**src/rtl/mc_pkg.sv**
```systemverilog
// Shared constants and types for the multi-cycle MIPS control sequencer:
// opcodes, FSM state encodings, PC source selects and default ALU codes.
package mc_pkg;

  localparam logic [5:0] OP_RTYPE = 6'b000000;
  localparam logic [5:0] OP_ADDI  = 6'b001000;
  localparam logic [5:0] OP_LW    = 6'b100011;
  localparam logic [5:0] OP_SW    = 6'b101011;
  localparam logic [5:0] OP_BGTZ  = 6'b000111;
  localparam logic [5:0] OP_J     = 6'b000010;

  // shamt and funct together must match exactly for an add
  localparam logic [10:0] FUNCT_ADD = 11'h020;

  localparam logic [4:0] ALUOP_ADD = 5'h01;
  localparam logic [4:0] ALUOP_GTZ = 5'h07;

  typedef enum logic [2:0] {
    S_IDLE   = 3'd0,
    S_FETCH  = 3'd1,
    S_DECODE = 3'd2,
    S_EXEC   = 3'd3,
    S_MEM    = 3'd4,
    S_WB     = 3'd5,
    S_BRANCH = 3'd6,
    S_JUMP   = 3'd7
  } state_t;

  typedef enum logic [1:0] {
    PC_PLUS4  = 2'd0,
    PC_BRANCH = 2'd1,
    PC_JUMP   = 2'd2
  } pc_src_t;

  typedef enum logic [1:0] {
    OPT_R   = 2'd0,
    OPT_I   = 2'd1,
    OPT_J   = 2'd2,
    OPT_ILL = 2'd3
  } optype_t;

  typedef struct packed {
    logic add;
    logic addi;
    logic lw;
    logic sw;
    logic bgtz;
    logic j;
    logic illegal;
  } insn_class_t;

  function automatic logic [1:0] class_optype(insn_class_t c);
    if (c.add)     return OPT_R;
    if (c.j)       return OPT_J;
    if (c.illegal) return OPT_ILL;
    return OPT_I;
  endfunction

endpackage

```
**src/rtl/mc_decode.sv**
```systemverilog
// Combinational instruction classifier: maps the instruction register to a
// one-hot class {add, addi, lw, sw, bgtz, j, illegal}.
module mc_decode
  import mc_pkg::*;
(
  input  logic [31:0]  instruction,
  output insn_class_t  insn_class
);

  // register fields are the datapath's business, not the sequencer's
  logic unused_fields;
  assign unused_fields = ^instruction[25:11];

  always_comb begin
    insn_class = '0;
    case (instruction[31:26])
      OP_RTYPE: begin
        if (instruction[10:0] == FUNCT_ADD) insn_class.add = 1'b1;
        else                                insn_class.illegal = 1'b1;
      end
      OP_ADDI: insn_class.addi    = 1'b1;
      OP_LW:   insn_class.lw      = 1'b1;
      OP_SW:   insn_class.sw      = 1'b1;
      OP_BGTZ: insn_class.bgtz    = 1'b1;
      OP_J:    insn_class.j       = 1'b1;
      default: insn_class.illegal = 1'b1;
    endcase
  end

endmodule

```
**src/rtl/multicycle_control.sv**
```systemverilog
// Multi-cycle sequencer for add/addi/lw/sw/j/bgtz with a shared memory port
// and bus timeout. Define MC_ILLEGAL_TRAP_EN to halt on illegal opcodes.
module multicycle_control
  import mc_pkg::*;
#(
  parameter int         TIMEOUT_CYCLES = 255,
  parameter logic [4:0] ADD_ALUOP      = ALUOP_ADD,
  parameter logic [4:0] GTZ_ALUOP      = ALUOP_GTZ
) (
  input  logic        clk,
  input  logic        rst_n,
  input  logic [31:0] instruction,
  input  logic        mem_ready,
  input  logic        alu_gtz,
  output logic        mem_req,
  output logic        mem_we,
  output logic        iord,
  output logic        ir_we,
  output logic        pc_we,
  output logic [1:0]  pc_src,
  output logic [1:0]  optype,
  output logic [4:0]  aluop,
  output logic        alu_srcb,
  output logic        regwe,
  output logic        reg_AOM,
  output logic        bus_err,
  output logic        illegal,
`ifdef MC_ILLEGAL_TRAP_EN
  output logic        halted,
`endif
  output logic [2:0]  state
);

  localparam int CNT_W = $clog2(TIMEOUT_CYCLES + 1);

  state_t            cur_state, nxt_state;
  insn_class_t       cls;
  logic [CNT_W-1:0]  tmo_cnt;
  logic              retry_gap;
  logic              wait_cycle;
  logic              timeout_hit;
  logic              halted_q;

  mc_decode u_decode (
    .instruction (instruction),
    .insn_class  (cls)
  );

  // The cycle after a timeout leaves FETCH idle so the request visibly drops
  assign wait_cycle  = ((cur_state == S_FETCH && !retry_gap) || cur_state == S_MEM) && !mem_ready;
  assign timeout_hit = wait_cycle && (tmo_cnt == CNT_W'(TIMEOUT_CYCLES - 1));
  assign state       = cur_state;

  always_ff @(posedge clk or negedge rst_n) begin
    if (!rst_n) begin
      cur_state <= S_IDLE;
      tmo_cnt   <= '0;
      retry_gap <= 1'b0;
    end else begin
      cur_state <= nxt_state;
      retry_gap <= timeout_hit;
      if (wait_cycle && !timeout_hit) tmo_cnt <= tmo_cnt + 1'b1;
      else                            tmo_cnt <= '0;
    end
  end

`ifdef MC_ILLEGAL_TRAP_EN
  always_ff @(posedge clk or negedge rst_n) begin
    if (!rst_n)                                  halted_q <= 1'b0;
    else if (cur_state == S_DECODE && cls.illegal) halted_q <= 1'b1;
  end
  assign halted = halted_q;
`else
  assign halted_q = 1'b0;
`endif

  always_comb begin
    nxt_state = cur_state;
    mem_req   = 1'b0;
    mem_we    = 1'b0;
    iord      = 1'b0;
    ir_we     = 1'b0;
    pc_we     = 1'b0;
    pc_src    = PC_PLUS4;
    optype    = OPT_R;
    aluop     = 5'h00;
    alu_srcb  = 1'b0;
    regwe     = 1'b0;
    reg_AOM   = 1'b0;
    bus_err   = 1'b0;
    illegal   = 1'b0;
    case (cur_state)
      S_IDLE: begin
        if (!halted_q) nxt_state = S_FETCH;
      end
      S_FETCH: begin
        if (!retry_gap) begin
          mem_req = 1'b1;
          if (mem_ready) begin
            ir_we     = 1'b1;
            pc_we     = 1'b1;
            nxt_state = S_DECODE;
          end else if (timeout_hit) begin
            bus_err = 1'b1;
          end
        end
      end
      S_DECODE: begin
        optype = class_optype(cls);
        if (cls.add || cls.addi || cls.lw || cls.sw) nxt_state = S_EXEC;
        else if (cls.bgtz)                           nxt_state = S_BRANCH;
        else if (cls.j)                              nxt_state = S_JUMP;
        else begin
          illegal = 1'b1;
`ifdef MC_ILLEGAL_TRAP_EN
          nxt_state = S_IDLE;
`else
          nxt_state = S_FETCH;
`endif
        end
      end
      S_EXEC: begin
        aluop     = ADD_ALUOP;
        alu_srcb  = !cls.add;
        nxt_state = (cls.lw || cls.sw) ? S_MEM : S_WB;
      end
      // A timed-out load/store is dropped without writeback
      S_MEM: begin
        mem_req = 1'b1;
        iord    = 1'b1;
        mem_we  = cls.sw;
        if (mem_ready) begin
          nxt_state = cls.sw ? S_FETCH : S_WB;
        end else if (timeout_hit) begin
          bus_err   = 1'b1;
          nxt_state = S_FETCH;
        end
      end
      S_WB: begin
        regwe     = 1'b1;
        reg_AOM   = !cls.lw;
        nxt_state = S_FETCH;
      end
      S_BRANCH: begin
        aluop     = GTZ_ALUOP;
        pc_src    = PC_BRANCH;
        pc_we     = alu_gtz;
        nxt_state = S_FETCH;
      end
      S_JUMP: begin
        pc_src    = PC_JUMP;
        pc_we     = 1'b1;
        nxt_state = S_FETCH;
      end
      default: nxt_state = S_IDLE;
    endcase
  end

endmodule
```
**config.mk**
```make
export PLATFORM = ihp-sg13g2
export DESIGN_NAME = multicycle_control
export DESIGN_NICKNAME = d
export VERILOG_FILES = /design/src/rtl/mc_pkg.sv /design/src/rtl/mc_decode.sv /design/src/rtl/multicycle_control.sv
export SDC_FILE = /design/constraint.sdc
export NUM_CORES = 1
export LEC_CHECK = 0
export BUFFER_PORTS_ARGS = -buffer_cell sg13g2_buf_1
export CAP_MARGIN = 20
export CORE_AREA = 20 20 83 86
export CTS_CLUSTER_SIZE = 6
export DETAILED_ROUTE_END_ITERATION = 16
export DIE_AREA = 0 0 103 106
export HOLD_SLACK_MARGIN = 0.03
export MAX_ROUTING_LAYER = Metal4
export PLACE_DENSITY = 0.75
export SLEW_MARGIN = 30
export SYNTH_ARGS = -nofsm -noshare
export SYNTH_HDL_FRONTEND = slang
export SYNTH_HIERARCHICAL = 1
export SYNTH_SLANG_ARGS = --single-unit
export TNS_END_PERCENT = 1
```
**constraint.sdc**
```tcl
create_clock -name clk -period 1.4 [get_ports clk]
set_input_delay 0.28 -clock clk [delete_from_list [all_inputs] [get_ports clk]]
set_output_delay 0.28 -clock clk [all_outputs]
set_load 0.01 [all_outputs]
```
# After elaboration in Yosys (flattened, before gate mapping)
# Cells that the tools add are included.
# classes
n_addsub,1
n_reduce_logical,19
eq_ne,17
muxes,57
# ops
operator,n
two-way mux 1 bit,34
two-way mux 3 bit,8
case mux 3 bit (5 select lines),1
two-way mux 2 bit,7
"equality test 3 bit, second input constant",4
"equality test 6 bit, second input constant",2
"equality test 11 x 6 -> 1 bit, second input constant",1
"adder 8 x 1 -> 8 bit, second input constant",1
"equality test 8 bit, second input constant",1
two-way mux 8 bit,1
"equality test 3 x 2 -> 1 bit, second input constant",2
"equality test 6 x 2 -> 1 bit, second input constant",1
"equality test 6 x 3 -> 1 bit, second input constant",1
"equality test 6 x 4 -> 1 bit, second input constant",1
logical NOT 6 bit,1
case mux 1 bit (2 select lines),3
case mux 3 bit (2 select lines),1
logical NOT 1 bit,5
logical OR 1 bit,5
OR reduction 5 bit,1
logical AND 1 bit,4
"inequality test 2 bit, second input constant",2
case mux 2 bit (2 select lines),1
OR reduction 4 bit,1
other kinds (5),5
# word_totals
out_inout_bits,22
ff_bits,12
in_bits,36
elab_cells,97

# Depth between registers and ports, before layout
# Gate-level depths: netlist (run 1).
# depth
ltp_word,14
depth_mapped,7
depth_no_buf,7

# Modules after synthesis
# Netlist (run 1), hierarchy kept.
# modules_own_cells
mod,cells_each,n_inst,area_per_inst_um2,seq_area_each_um2
multicycle_control,93,1,1317.2,587.9
mc_decode,23,1,241.3,0.0

# Worst setup path after synthesis (run 1)
# OpenSTA, ideal clock, no wires.
# synth_timing
path_kind,input-to-output
start,input instruction[26]
end,output illegal
arrival_time_ns,1.012
t_required_ns,1.120
n_path_buf,0
setup_slack_ns,0.108
path_stages,6
path_cell_list,or3_1 > nor4_2 > and4_1 > nor4_1 > and4_1 > and2_1
# synth_rtl
item,line_no,source
from (decl),multicycle_control.sv:12,"input logic [31:0] instruction,"
to (decl),multicycle_control.sv:27,"output logic illegal,"

==> summary.txt, run 1 <==
Outcome
  • Status: completed

Cells and area
  • Antenna Cells: 0
  • Non-filler cells, final: 171
  • FILL cells: 229
  • Share of layout cells above drive strength 1: 0.08187
  • Final nets: 209
  • Area Overhead vs Synth: 27.71%
  • Register Area: 587.9 µm²
  • Area of the multi-input gates: 876.4 µm²

Routing
  • Metal3 routed WL: 1300 µm
  • Via count: 926
  • Post-route DRC violation count: 0
  • Routed Metal2 length: 2242 µm
  • Drt initial violations: 31
  • WL final: 3620 µm
  • DR WL/cell: 21.17 µm
  • Antenna Nets Post-Route: 0
  • Pre-Repair DR Iteration Count: 4
  • Metal4 wire len: 77 µm
  • Vias/cell: 5.415

Floorplanning
  • Die H: 106 µm
  • Die X: 103 µm
  • Die area: 0.01092 mm²
  • Tap cells: 0
  • Io pins: 58
  • Initial Util: 0.4130
  • Row count: 16
  • Core Area: 0.003774 mm²

Clock tree
  • H-tree depth: 1
  • Clock sinks: 12
  • Hold Buf Count CTS: 0
  • Clock root buffer: buf_2
  • Clock transition at the registers of the reported paths: 0.06 ns
  • TritonCTS clock tree: built
  • Worst-skew pair later-pin latency: 0.16 ns
  • CTS Buf Count: 3
  • Clock buffer depth: 2

Synth
  • Synthesized area: 0.001559 mm²
  • Synth Area per Inst: 13.44 µm²
  • Register area share after synthesis: 0.3772
  • Share of Yosys cell area claimed by the top area cell type: 0.3772
  • FF+latch count, synth: 12
  • YS warnings: 4
  • Ranking of synthesized cells by area: dfrbpq_1, nor2_1, nor3_1
  • Ys flop type: dfrbpq_1
  • Synth cell types: 28
  • Mapped Cells: 116
  • Cell taking the most area after synthesis: dfrbpq_1

STA
  • Hold slack: 0.3229 ns
  • Fmax: 714.8 MHz
  • Tmin final: 1.399 ns
  • Slew Limit Fails: 0
  • Final hold vios: 0
  • Period utilization: 0.9992
  • Max-fanout violation count: 0
  • Rel. slew slack: 0.8719
  • Slew @ Worst Pin: 0.3212 ns
  • Worst clock skew: 0.002058 ns
  • Final setup fails: 0
  • RSZ-0062 raised after global routing: yes

Power and ir drop
  • Total power draw: 1.079 mW
  • Leak: 116.7 nW
  • Power Density: 542.3 mW/mm²
  • Internal: 741.0 µW
  • Comb pwr share: 0.353
  • Max VDD drop: 3.175 mV
  • Sequential share of power: 0.547
  • Sw Ratio: 0.3135
  • Sw Pwr: 338.4 µW
  • Clock power frac: 0.099

Critical path
  • Critical path arrival: 1.12 ns
  • Setup crit end kind: output pin
  • Worst reg2reg setup slack: 0.25 ns
  • Crit path top cell by count: buf_2
  • Worst setup SP type: primary input
  • Worst Path Required: 1.12 ns
  • R2r worst-path depth: 4
  • CP cell instances: buf_1 -> or3_1 -> nor4_2 -> and4_1 -> buf_2 -> nor4_1 -> nor2_1 -> nor3_1 -> buf_2
  • Setup crit end: optype[1]
  • Slowest CP cell: and4_1
  • Max incr delay on CP: 0.19 ns
  • Buffers & Inverters on Critical Path: 3
  • Worst Setup SP: instruction[26]
  • CP Max Fanout: 2
  • Setup Crit Path Kind: primary input to output pin
  • Reg2reg end: tmo_cnt[7]
  • FF-to-FF Start: state[0]
  • Worst path depth: 9
  • Cell family with most CP delay: simple AND/OR/NAND/NOR gates

Global route
  • Number of global-route vias before repair: 933
  • Total grt overflow: 0
  • Largest net degree at the start of global routing: 9
  • First-pass GRT wire length: 5846 µm
  • Initial antenna violation count: 0
  • Global-route usage over all layers: 0.06795

Placement
  • Port Buf Inserts: 40
  • Detail Placement HPWL: 3031 µm
  • Final GP Congestion: 0.6878
  • Cells after DPL: 167

Hold path
  • Worst hold path type: primary input to flop
  • Worst Min Path Start: mem_ready

Run
  • Max_cap viols: 0
## power groups by stage
stage / Clock (mW) / Combinational [mW] / Sequential (mW)
4_1_cts: 0.113 / 0.382 / 0.590
6_report: 0.107 / 0.381 / 0.591
3_3_place_gp: 0 / 0.374 / 0.596
2_1_floorplan: 0 / 0.243 / 0.592
5_1_grt: 0.127 / 0.430 / 0.600
3_5_place_dp: 0 / 0.380 / 0.599
## layout by cell type (no fill, tap or decap), drive strengths merged
master	instances
buf	60
nor2	19
dfrbpq	12
nor3	12
inv	11
nand2	6
nand2b	6
xnor2	5
nor4	5
nor2b	4
nand3	4
and4	4
o21ai	3
nand4	3
and2	3
a22oi	2
xor2	2
or3	2
a21oi	2
tielo	2
nand3b	1
or2	1
a221oi	1
and3	1
## state kept, by name, summed over array words and instances, names as in the netlist
name       count
tmo_cnt        8
retry_gap      1
state          3
## worst reg2reg max path: stages (launching register included)
cell and delay (ns):
dfrbpq_1 0.26, nor2b_1 0.18, a22oi_1 0.13, nand3b_1 0.33, nor2_1 0.12
## per-stage QoR
| stage | util | TNS (ns) | setup WS, ns | cell area [µm²] |
|---|---|---|---|---|
| final | 0.5274 | 0 | 0.001091 | 1990 |
| after global routing | 0.5274 | -0.1839 | -0.06197 | 1990 |
| after CTS | 0.5216 | 0 | 0.01481 | 1969 |
| after detailed placement | 0.5087 | -0.08476 | -0.05492 | 1920 |
| after global placement | 0.5087 | -0.03870 | -0.03031 | 1920 |
| after floorplan | - | 0 | 0.1085 | 1566 |
## synth_stat cells (2+ instances only)
cell,number
nor2b_1,4
and4_1,4
and2_1,3
nor4_1,4
nand2b_1,6
xnor2_1,5
dfrbpq_1,12
nor2_1,19
xor2_1,2
buf_1,4
nand3_1,4
inv_1,11
nand4_1,3
or3_1,2
o21ai_1,3
nand2_1,6
a21oi_1,2
nor3_1,11
a22oi_1,2
## what timing repair did
action / 4_1_cts / 5_1_grt
resized for setup: 2 / 6
pin swaps: 2 / 2
endpoints found under the setup margin: 2 / 6
hold endpoints to repair: 0 / 0
setup buffers: 1 / 0
## cells by family (layout without fill, tap and decap cells)
| kind of cell | Yosys count | count (layout) | share of synthesized area |
|---|---|---|---|
| AND/OR/NAND/NOR | 71 | 71 | 0.4284 |
| buffers and inverters | 17 | 71 | 0.07218 |
| flip-flops | 12 | 12 | 0.3772 |
| AO/OA/AOI/OAI | 8 | 8 | 0.05234 |
| XOR/XNOR | 7 | 7 | 0.06520 |
| other | 1 | 2 | 0.004657 |
## worst min path at each step
stage	end	slack [ns]	cells past startpoint
2_1_floorplan	tmo_cnt[0]	0.29	1
3_3_place_gp	tmo_cnt[7]	0.31	2
3_5_place_dp	tmo_cnt[0]	0.32	1
4_1_cts	retry_gap	0.32	2
5_1_grt	retry_gap	0.32	2
6_report	retry_gap	0.32	2
## per-layer routing
metal   up-vias  part of all wire  track usage
Metal1      507                 -            -
Metal4        0             0.021     0.001379
Metal3       14              0.36      0.05629
Metal2      405              0.62       0.1508
Metal5        -                 0            -
## cell type report
class	instances	area share
inverters	11	0.03008
flip-flops and latches	12	0.2954
clock buffers	3	0.01367
multi-input cells	86	0.4403
repair buffers	57	0.2133
tie cells	2	0.007293
Power figures use the tool's default switching activity.
==> run 2, diff against run 1 <==
==> constraint.sdc (replaced) <==
create_clock -name clk -period 1.4 [get_ports clk]
set_input_delay 0.42 -clock clk [delete_from_list [all_inputs] [get_ports clk]]
set_output_delay 0.42 -clock clk [all_outputs]
set_load 0.01 [all_outputs]
==> summary.txt, run 2 (synthesized netlist as in run 1, its figures left out) <==
Routing
  • Via count: 935
  • Antenna Nets Post-Route: 0
  • DR WL/cell: 20.51 µm
  • Drt initial violations: 43
  • WL final: 3630 µm
  • Pre-Repair DR Iteration Count: 4
  • Post-route DRC violation count: 0
  • Vias/cell: 5.282

Outcome
  • Status: finished with violations
  • Violated checks: negative setup slack

STA
  • Final setup fails: 6
  • Max-fanout violation count: 0
  • PnR worst setup slack: -0.2635 ns
  • Period utilization: 1.188
  • Fmax: 601.1 MHz
  • Final hold vios: 0
  • Slew Limit Fails: 0
  • Rel. slew slack: 0.8795
  • Tmin final: 1.664 ns
  • Slew @ Worst Pin: 0.3020 ns
  • RSZ-0062 raised after global routing: yes
  • Worst clock skew: 0.001175 ns

Floorplanning
  • Die H: 106 µm
  • Die area: 0.01092 mm²
  • Io pins: 58
  • Die X: 103 µm
  • Tap cells: 0
  • Core Area: 0.003774 mm²
  • Initial Util: 0.4130
  • Row count: 16

Critical path
  • Setup crit end kind: output pin
  • Setup Crit Path Kind: primary input to output pin
  • Cell family with most CP delay: simple AND/OR/NAND/NOR gates
  • CP Max Fanout: 3
  • Worst reg2reg setup slack: 0.27 ns
  • Worst Path Required: 0.98 ns
  • Setup crit end: illegal
  • Reg2reg end: tmo_cnt[7]
  • Critical path arrival: 1.24 ns
  • Worst setup SP type: primary input
  • Worst Setup SP: instruction[26]
  • CP cell instances: buf_16 -> or3_1 -> nor4_2 -> and4_1 -> nor4_2 -> and4_1 -> and2_1 -> buf_2
  • R2r worst-path depth: 4
  • Slowest CP cell: and4_1
  • FF-to-FF Start: state[2]
  • Worst path depth: 8
  • Max incr delay on CP: 0.20 ns
  • Buffers & Inverters on Critical Path: 2

Clock tree
  • TritonCTS clock tree: built
  • Clock buffer depth: 2
  • Clock sinks: 12
  • Clock transition at the registers of the reported paths: 0.06 ns
  • Clock root buffer: buf_2
  • H-tree depth: 1
  • Worst-skew pair later-pin latency: 0.16 ns
  • CTS Buf Count: 3

Cells and area
  • Non-filler cells, final: 177
  • Largest register FFs: 8
  • Area Overhead vs Synth: 34.23%
  • Final nets: 215
  • Most common cell after layout, fill and taps aside: buf_1
  • Commonest non-fill, non-tap cells in the layout: buf_1, nor2_1, dfrbpq_1
  • Share of layout cells above drive strength 1: 0.09040
  • Biggest register: tmo_cnt
  • Antenna Cells: 0
  • Final std cell area, no fill: 0.002092 mm²

Power and ir drop
  • Total power draw: 1.098 mW
  • Leak: 111.7 nW
  • Max VDD drop: 4.878 mV
  • Power Density: 525.1 mW/mm²

Hold path
  • Worst Min Path Start: tmo_cnt[7]
  • Hold Path Cell Cnt: 2
  • Worst hold path type: flop to flop

Global route
  • Total grt overflow: 0
  • Number of global-route vias before repair: 927
  • Global-route usage over all layers: 0.06308
  • Largest net degree at the start of global routing: 9
  • Initial antenna violation count: 0
  • First-pass GRT wire length: 5522 µm

Placement
  • Final GP Congestion: 0.7117
  • Port Buf Inserts: 40
  • Detail Placement HPWL: 3145 µm
  • Post-Place Cell Area: 0.001981 mm²
  • Cells after DPL: 174

Run
  • Max_cap viols: 0
==> run 2: timing repair <==
| item | CTS | global route |
|---|---|---|
| setup buffers | 0 | 0 |
| hold buffers | 0 | 0 |
| setup endpoints to repair | 7 | 9 |
| pin swaps | 2 | 0 |
| resized for setup | 3 | 10 |
==> run 2: power breakdown <==
group	internal, mW	switching (mW)
registers	0.539	0.0536
logic	0.171	0.227
clock network	0.0429	0.0656
==> run 2: routing by layer <==
layer   vias up  wire length, µm  GRT usage
Metal1      522                -          -
Metal2      389             2081     0.1315
Metal3       24             1377    0.05925
Metal4        0              170          0
Metal5        -                0          -
==> run 2: cell type report <==
| cell class | instances | area (µm²) |
|---|---|---|
| fillers | 230 | 1682 |
| clock buffers | 3 | 27.22 |
| flip-flops and latches | 12 | 587.9 |
| inverters | 11 | 59.88 |
| repair buffers | 63 | 518.9 |
| multi-input cells | 86 | 883.6 |
| tie cells | 2 | 14.52 |
==> run 2: how the worst min path moves through the flow <==
| stage | endpoint |
|---|---|
| floorplan | tmo_cnt[0] |
| global placement | tmo_cnt[7] |
| detailed placement | tmo_cnt[7] |
| CTS | retry_gap |
| global route | tmo_cnt[7] |
| finish | retry_gap |
==> run 2: through the flow <==
step / setup TNS, ns / setup WS, ns / hold slack, ns / utilization
floorplan: -0.1732 / -0.1228 / 0.2944 / -
global placement: -1.176 / -0.2625 / 0.3149 / 0.5250
detailed placement: -1.380 / -0.2847 / 0.3220 / 0.5250
CTS: -1.283 / -0.2811 / 0.3396 / 0.5351
global route: -1.740 / -0.3185 / 0.3567 / 0.5543
finish: -1.192 / -0.2635 / 0.3413 / 0.5543
==> run 2: worst register-to-register path, stage by stage, from the launching register on <==
cell and delay (ns):
dfrbpq_1 0.25, nor2b_1 0.18, a22oi_1 0.15, nand3b_1 0.32, nor2_1 0.12
==> run 3, diff against run 2 <==
==> constraint.sdc (replaced) <==
create_clock -name clk -period 1.9 [get_ports clk]
set_input_delay 0.57 -clock clk [delete_from_list [all_inputs] [get_ports clk]]
set_output_delay 0.57 -clock clk [all_outputs]
set_load 0.01 [all_outputs]
==> summary.txt, run 3 (synthesized netlist as in run 1, its figures left out) <==
Outcome
  • Status: finished with violations
  • Violated checks: negative setup slack

Routing
  • Antenna Nets Post-Route: 0
  • Post-route DRC violation count: 0
  • Routed Metal2 length: 2312 µm
  • Metal3 routed WL: 1218 µm
  • Pre-Repair DR Iteration Count: 4
  • DR WL/cell: 21.21 µm
  • WL final: 3690 µm
  • Drt initial violations: 48
  • Vias/cell: 5.397
  • Metal4 wire len: 160 µm
  • Via count: 939

STA
  • Tmin final: 1.965 ns
  • Fmax: 508.9 MHz
  • PnR worst setup slack: -0.06487 ns
  • Slew Limit Fails: 0
  • RSZ-0062 raised after global routing: yes
  • Max-fanout violation count: 0
  • Setup TNS: -0.1971 ns
  • Slew @ Worst Pin: 0.3092 ns
  • Rel. slew slack: 0.8767
  • Final hold vios: 0
  • Final setup fails: 4
  • Worst clock skew: 0.006755 ns
  • Period utilization: 1.034

Critical path
  • Slowest CP cell: and4_1
  • Max incr delay on CP: 0.20 ns
  • CP Max Fanout: 4
  • Crit path top cell by count: buf_1
  • Worst reg2reg setup slack: 0.75 ns
  • Setup Crit Path Kind: primary input to output pin
  • CP cell instances: buf_1 -> buf_1 -> nand3_1 -> nor2b_2 -> nor4_2 -> and4_1 -> and2_1 -> buf_2
  • Reg2reg end: tmo_cnt[6]
  • Worst Path Required: 1.33 ns
  • Buffers & Inverters on Critical Path: 3
  • FF-to-FF Start: state[2]
  • R2r worst-path depth: 4
  • Setup crit end kind: output pin
  • Critical path arrival: 1.39 ns
  • Cell family with most CP delay: simple AND/OR/NAND/NOR gates
  • Worst setup SP type: primary input

Global route
  • Number of global-route vias before repair: 924
  • Total grt overflow: 0
  • Largest net degree at the start of global routing: 9
  • Initial antenna violation count: 0
  • First-pass GRT wire length: 5767 µm
  • Global-route usage over all layers: 0.06673

Placement
  • Final GP Congestion: 0.6945
  • Cells after DPL: 169
  • Port Buf Inserts: 40
  • DP Worst Slack: -0.1325 ns
  • Detail Placement HPWL: 3100 µm

Floorplanning
  • Die area: 0.01092 mm²
  • Io pins: 58
  • Row count: 16
  • Core Area: 0.003774 mm²
  • Die X: 103 µm
  • Initial Util: 0.4130
  • Tap cells: 0
  • Die H: 106 µm

Clock tree
  • Clock transition at the registers of the reported paths: 0.06 ns
  • CTS Buf Count: 3
  • Clock root buffer: buf_2
  • Clock sinks: 12
  • Hold Buf Count CTS: 0
  • H-tree depth: 1
  • TritonCTS clock tree: built
  • Worst-skew pair later-pin latency: 0.16 ns
  • Clock buffer depth: 2

Cells and area
  • Largest register FFs: 8
  • Register Area: 587.9 µm²
  • Most common cell after layout, fill and taps aside: buf_1
  • Share of layout cells above drive strength 1: 0.1092
  • Biggest register: tmo_cnt
  • Area Overhead vs Synth: 30.73%
  • FILL cells: 227
  • Non-filler cells, final: 174
  • Utilization after layout: 0.5399
  • Area of the multi-input gates: 898.1 µm²
  • Commonest non-fill, non-tap cells in the layout: buf_1, nor2_1, dfrbpq_1
  • Antenna Cells: 0
  • Final nets: 212

Power and ir drop
  • Leak: 115.2 nW
  • Internal: 549.0 µW
  • Clock power frac: 0.096
  • Max VDD drop: 1.436 mV
  • Power Density: 391.2 mW/mm²
  • Comb pwr share: 0.358
  • Sequential share of power: 0.545
  • Total power draw: 797.1 µW
  • Sw Ratio: 0.3111
  • Sw Pwr: 247.9 µW

Hold path
  • Worst hold path type: flop to flop
  • Worst Min Path Start: tmo_cnt[7]
  • Hold Path Cell Cnt: 2
  • Min-Delay Endpoint: tmo_cnt[7]

Run
  • Max_cap viols: 0
-- run 3: cell count changes in the layout (fill, tap and decap cells not counted), sizes merged --
cell,before,now
buf,66,63
-- run 3: worst reg2reg max path, stage delays in order (launching register included) --
cell      delay (ns)
dfrbpq_1        0.25
nor2b_1         0.19
a22oi_1         0.14
nand3b_1        0.32
nor2_1          0.12
-- run 3: area by class of cell --
cell class / count / share of cell area
Timing Repair Buffer: 60 / 0.2208
Sequential cell: 12 / 0.2885
Clock buffer: 3 / 0.01336
Inverter: 11 / 0.02939
Multi-Input combinational cell: 86 / 0.4408
Tie cell: 2 / 0.007124
-- run 3: layer usage --
layer / track usage / part of all wire / vias to the layer above
Metal5: - / 0 / -
Metal4: 0.003218 / 0.043 / 0
Metal3: 0.05629 / 0.33 / 33
Metal2: 0.1448 / 0.63 / 394
Metal1: - / - / 512
-- run 3: power groups by stage --
stage	Combinational (mW)	Sequential (mW)	Clock, mW
6_report	0.285	0.435	0.0769
5_1_grt	0.328	0.439	0.0882
4_1_cts	0.287	0.434	0.0820
3_5_place_dp	0.281	0.441	0
3_3_place_gp	0.277	0.439	0
2_1_floorplan	0.179	0.436	0
-- run 3: worst max-delay path by stage --
stage                                from   endpoint  slack [ns]  cells past startpoint
final                     instruction[26]    illegal       -0.06                      8
after global routing      instruction[31]  optype[1]       -0.13                     10
after CTS                 instruction[31]  optype[1]       -0.05                     10
after detailed placement  instruction[27]    illegal       -0.13                      8
after global placement    instruction[26]    illegal       -0.11                      8
after floorplan           instruction[26]    illegal        0.03                      6
-- run 3: timing repair --
| action | 4_1_cts | 5_1_grt |
|---|---|---|
| resized for setup | 7 | 7 |
| setup buffers | 1 | 1 |
| pin swaps | 3 | 4 |
| setup endpoints to repair | 2 | 5 |
-- run 3: per-stage QoR --
step                instance area [µm²]  hold slack (ns)
finish                             2038           0.3315
global route                       2038           0.3632
CTS                                1990           0.3328
detailed placement                 1934           0.3147
global placement                   1934           0.3102
floorplan                          1566           0.2944
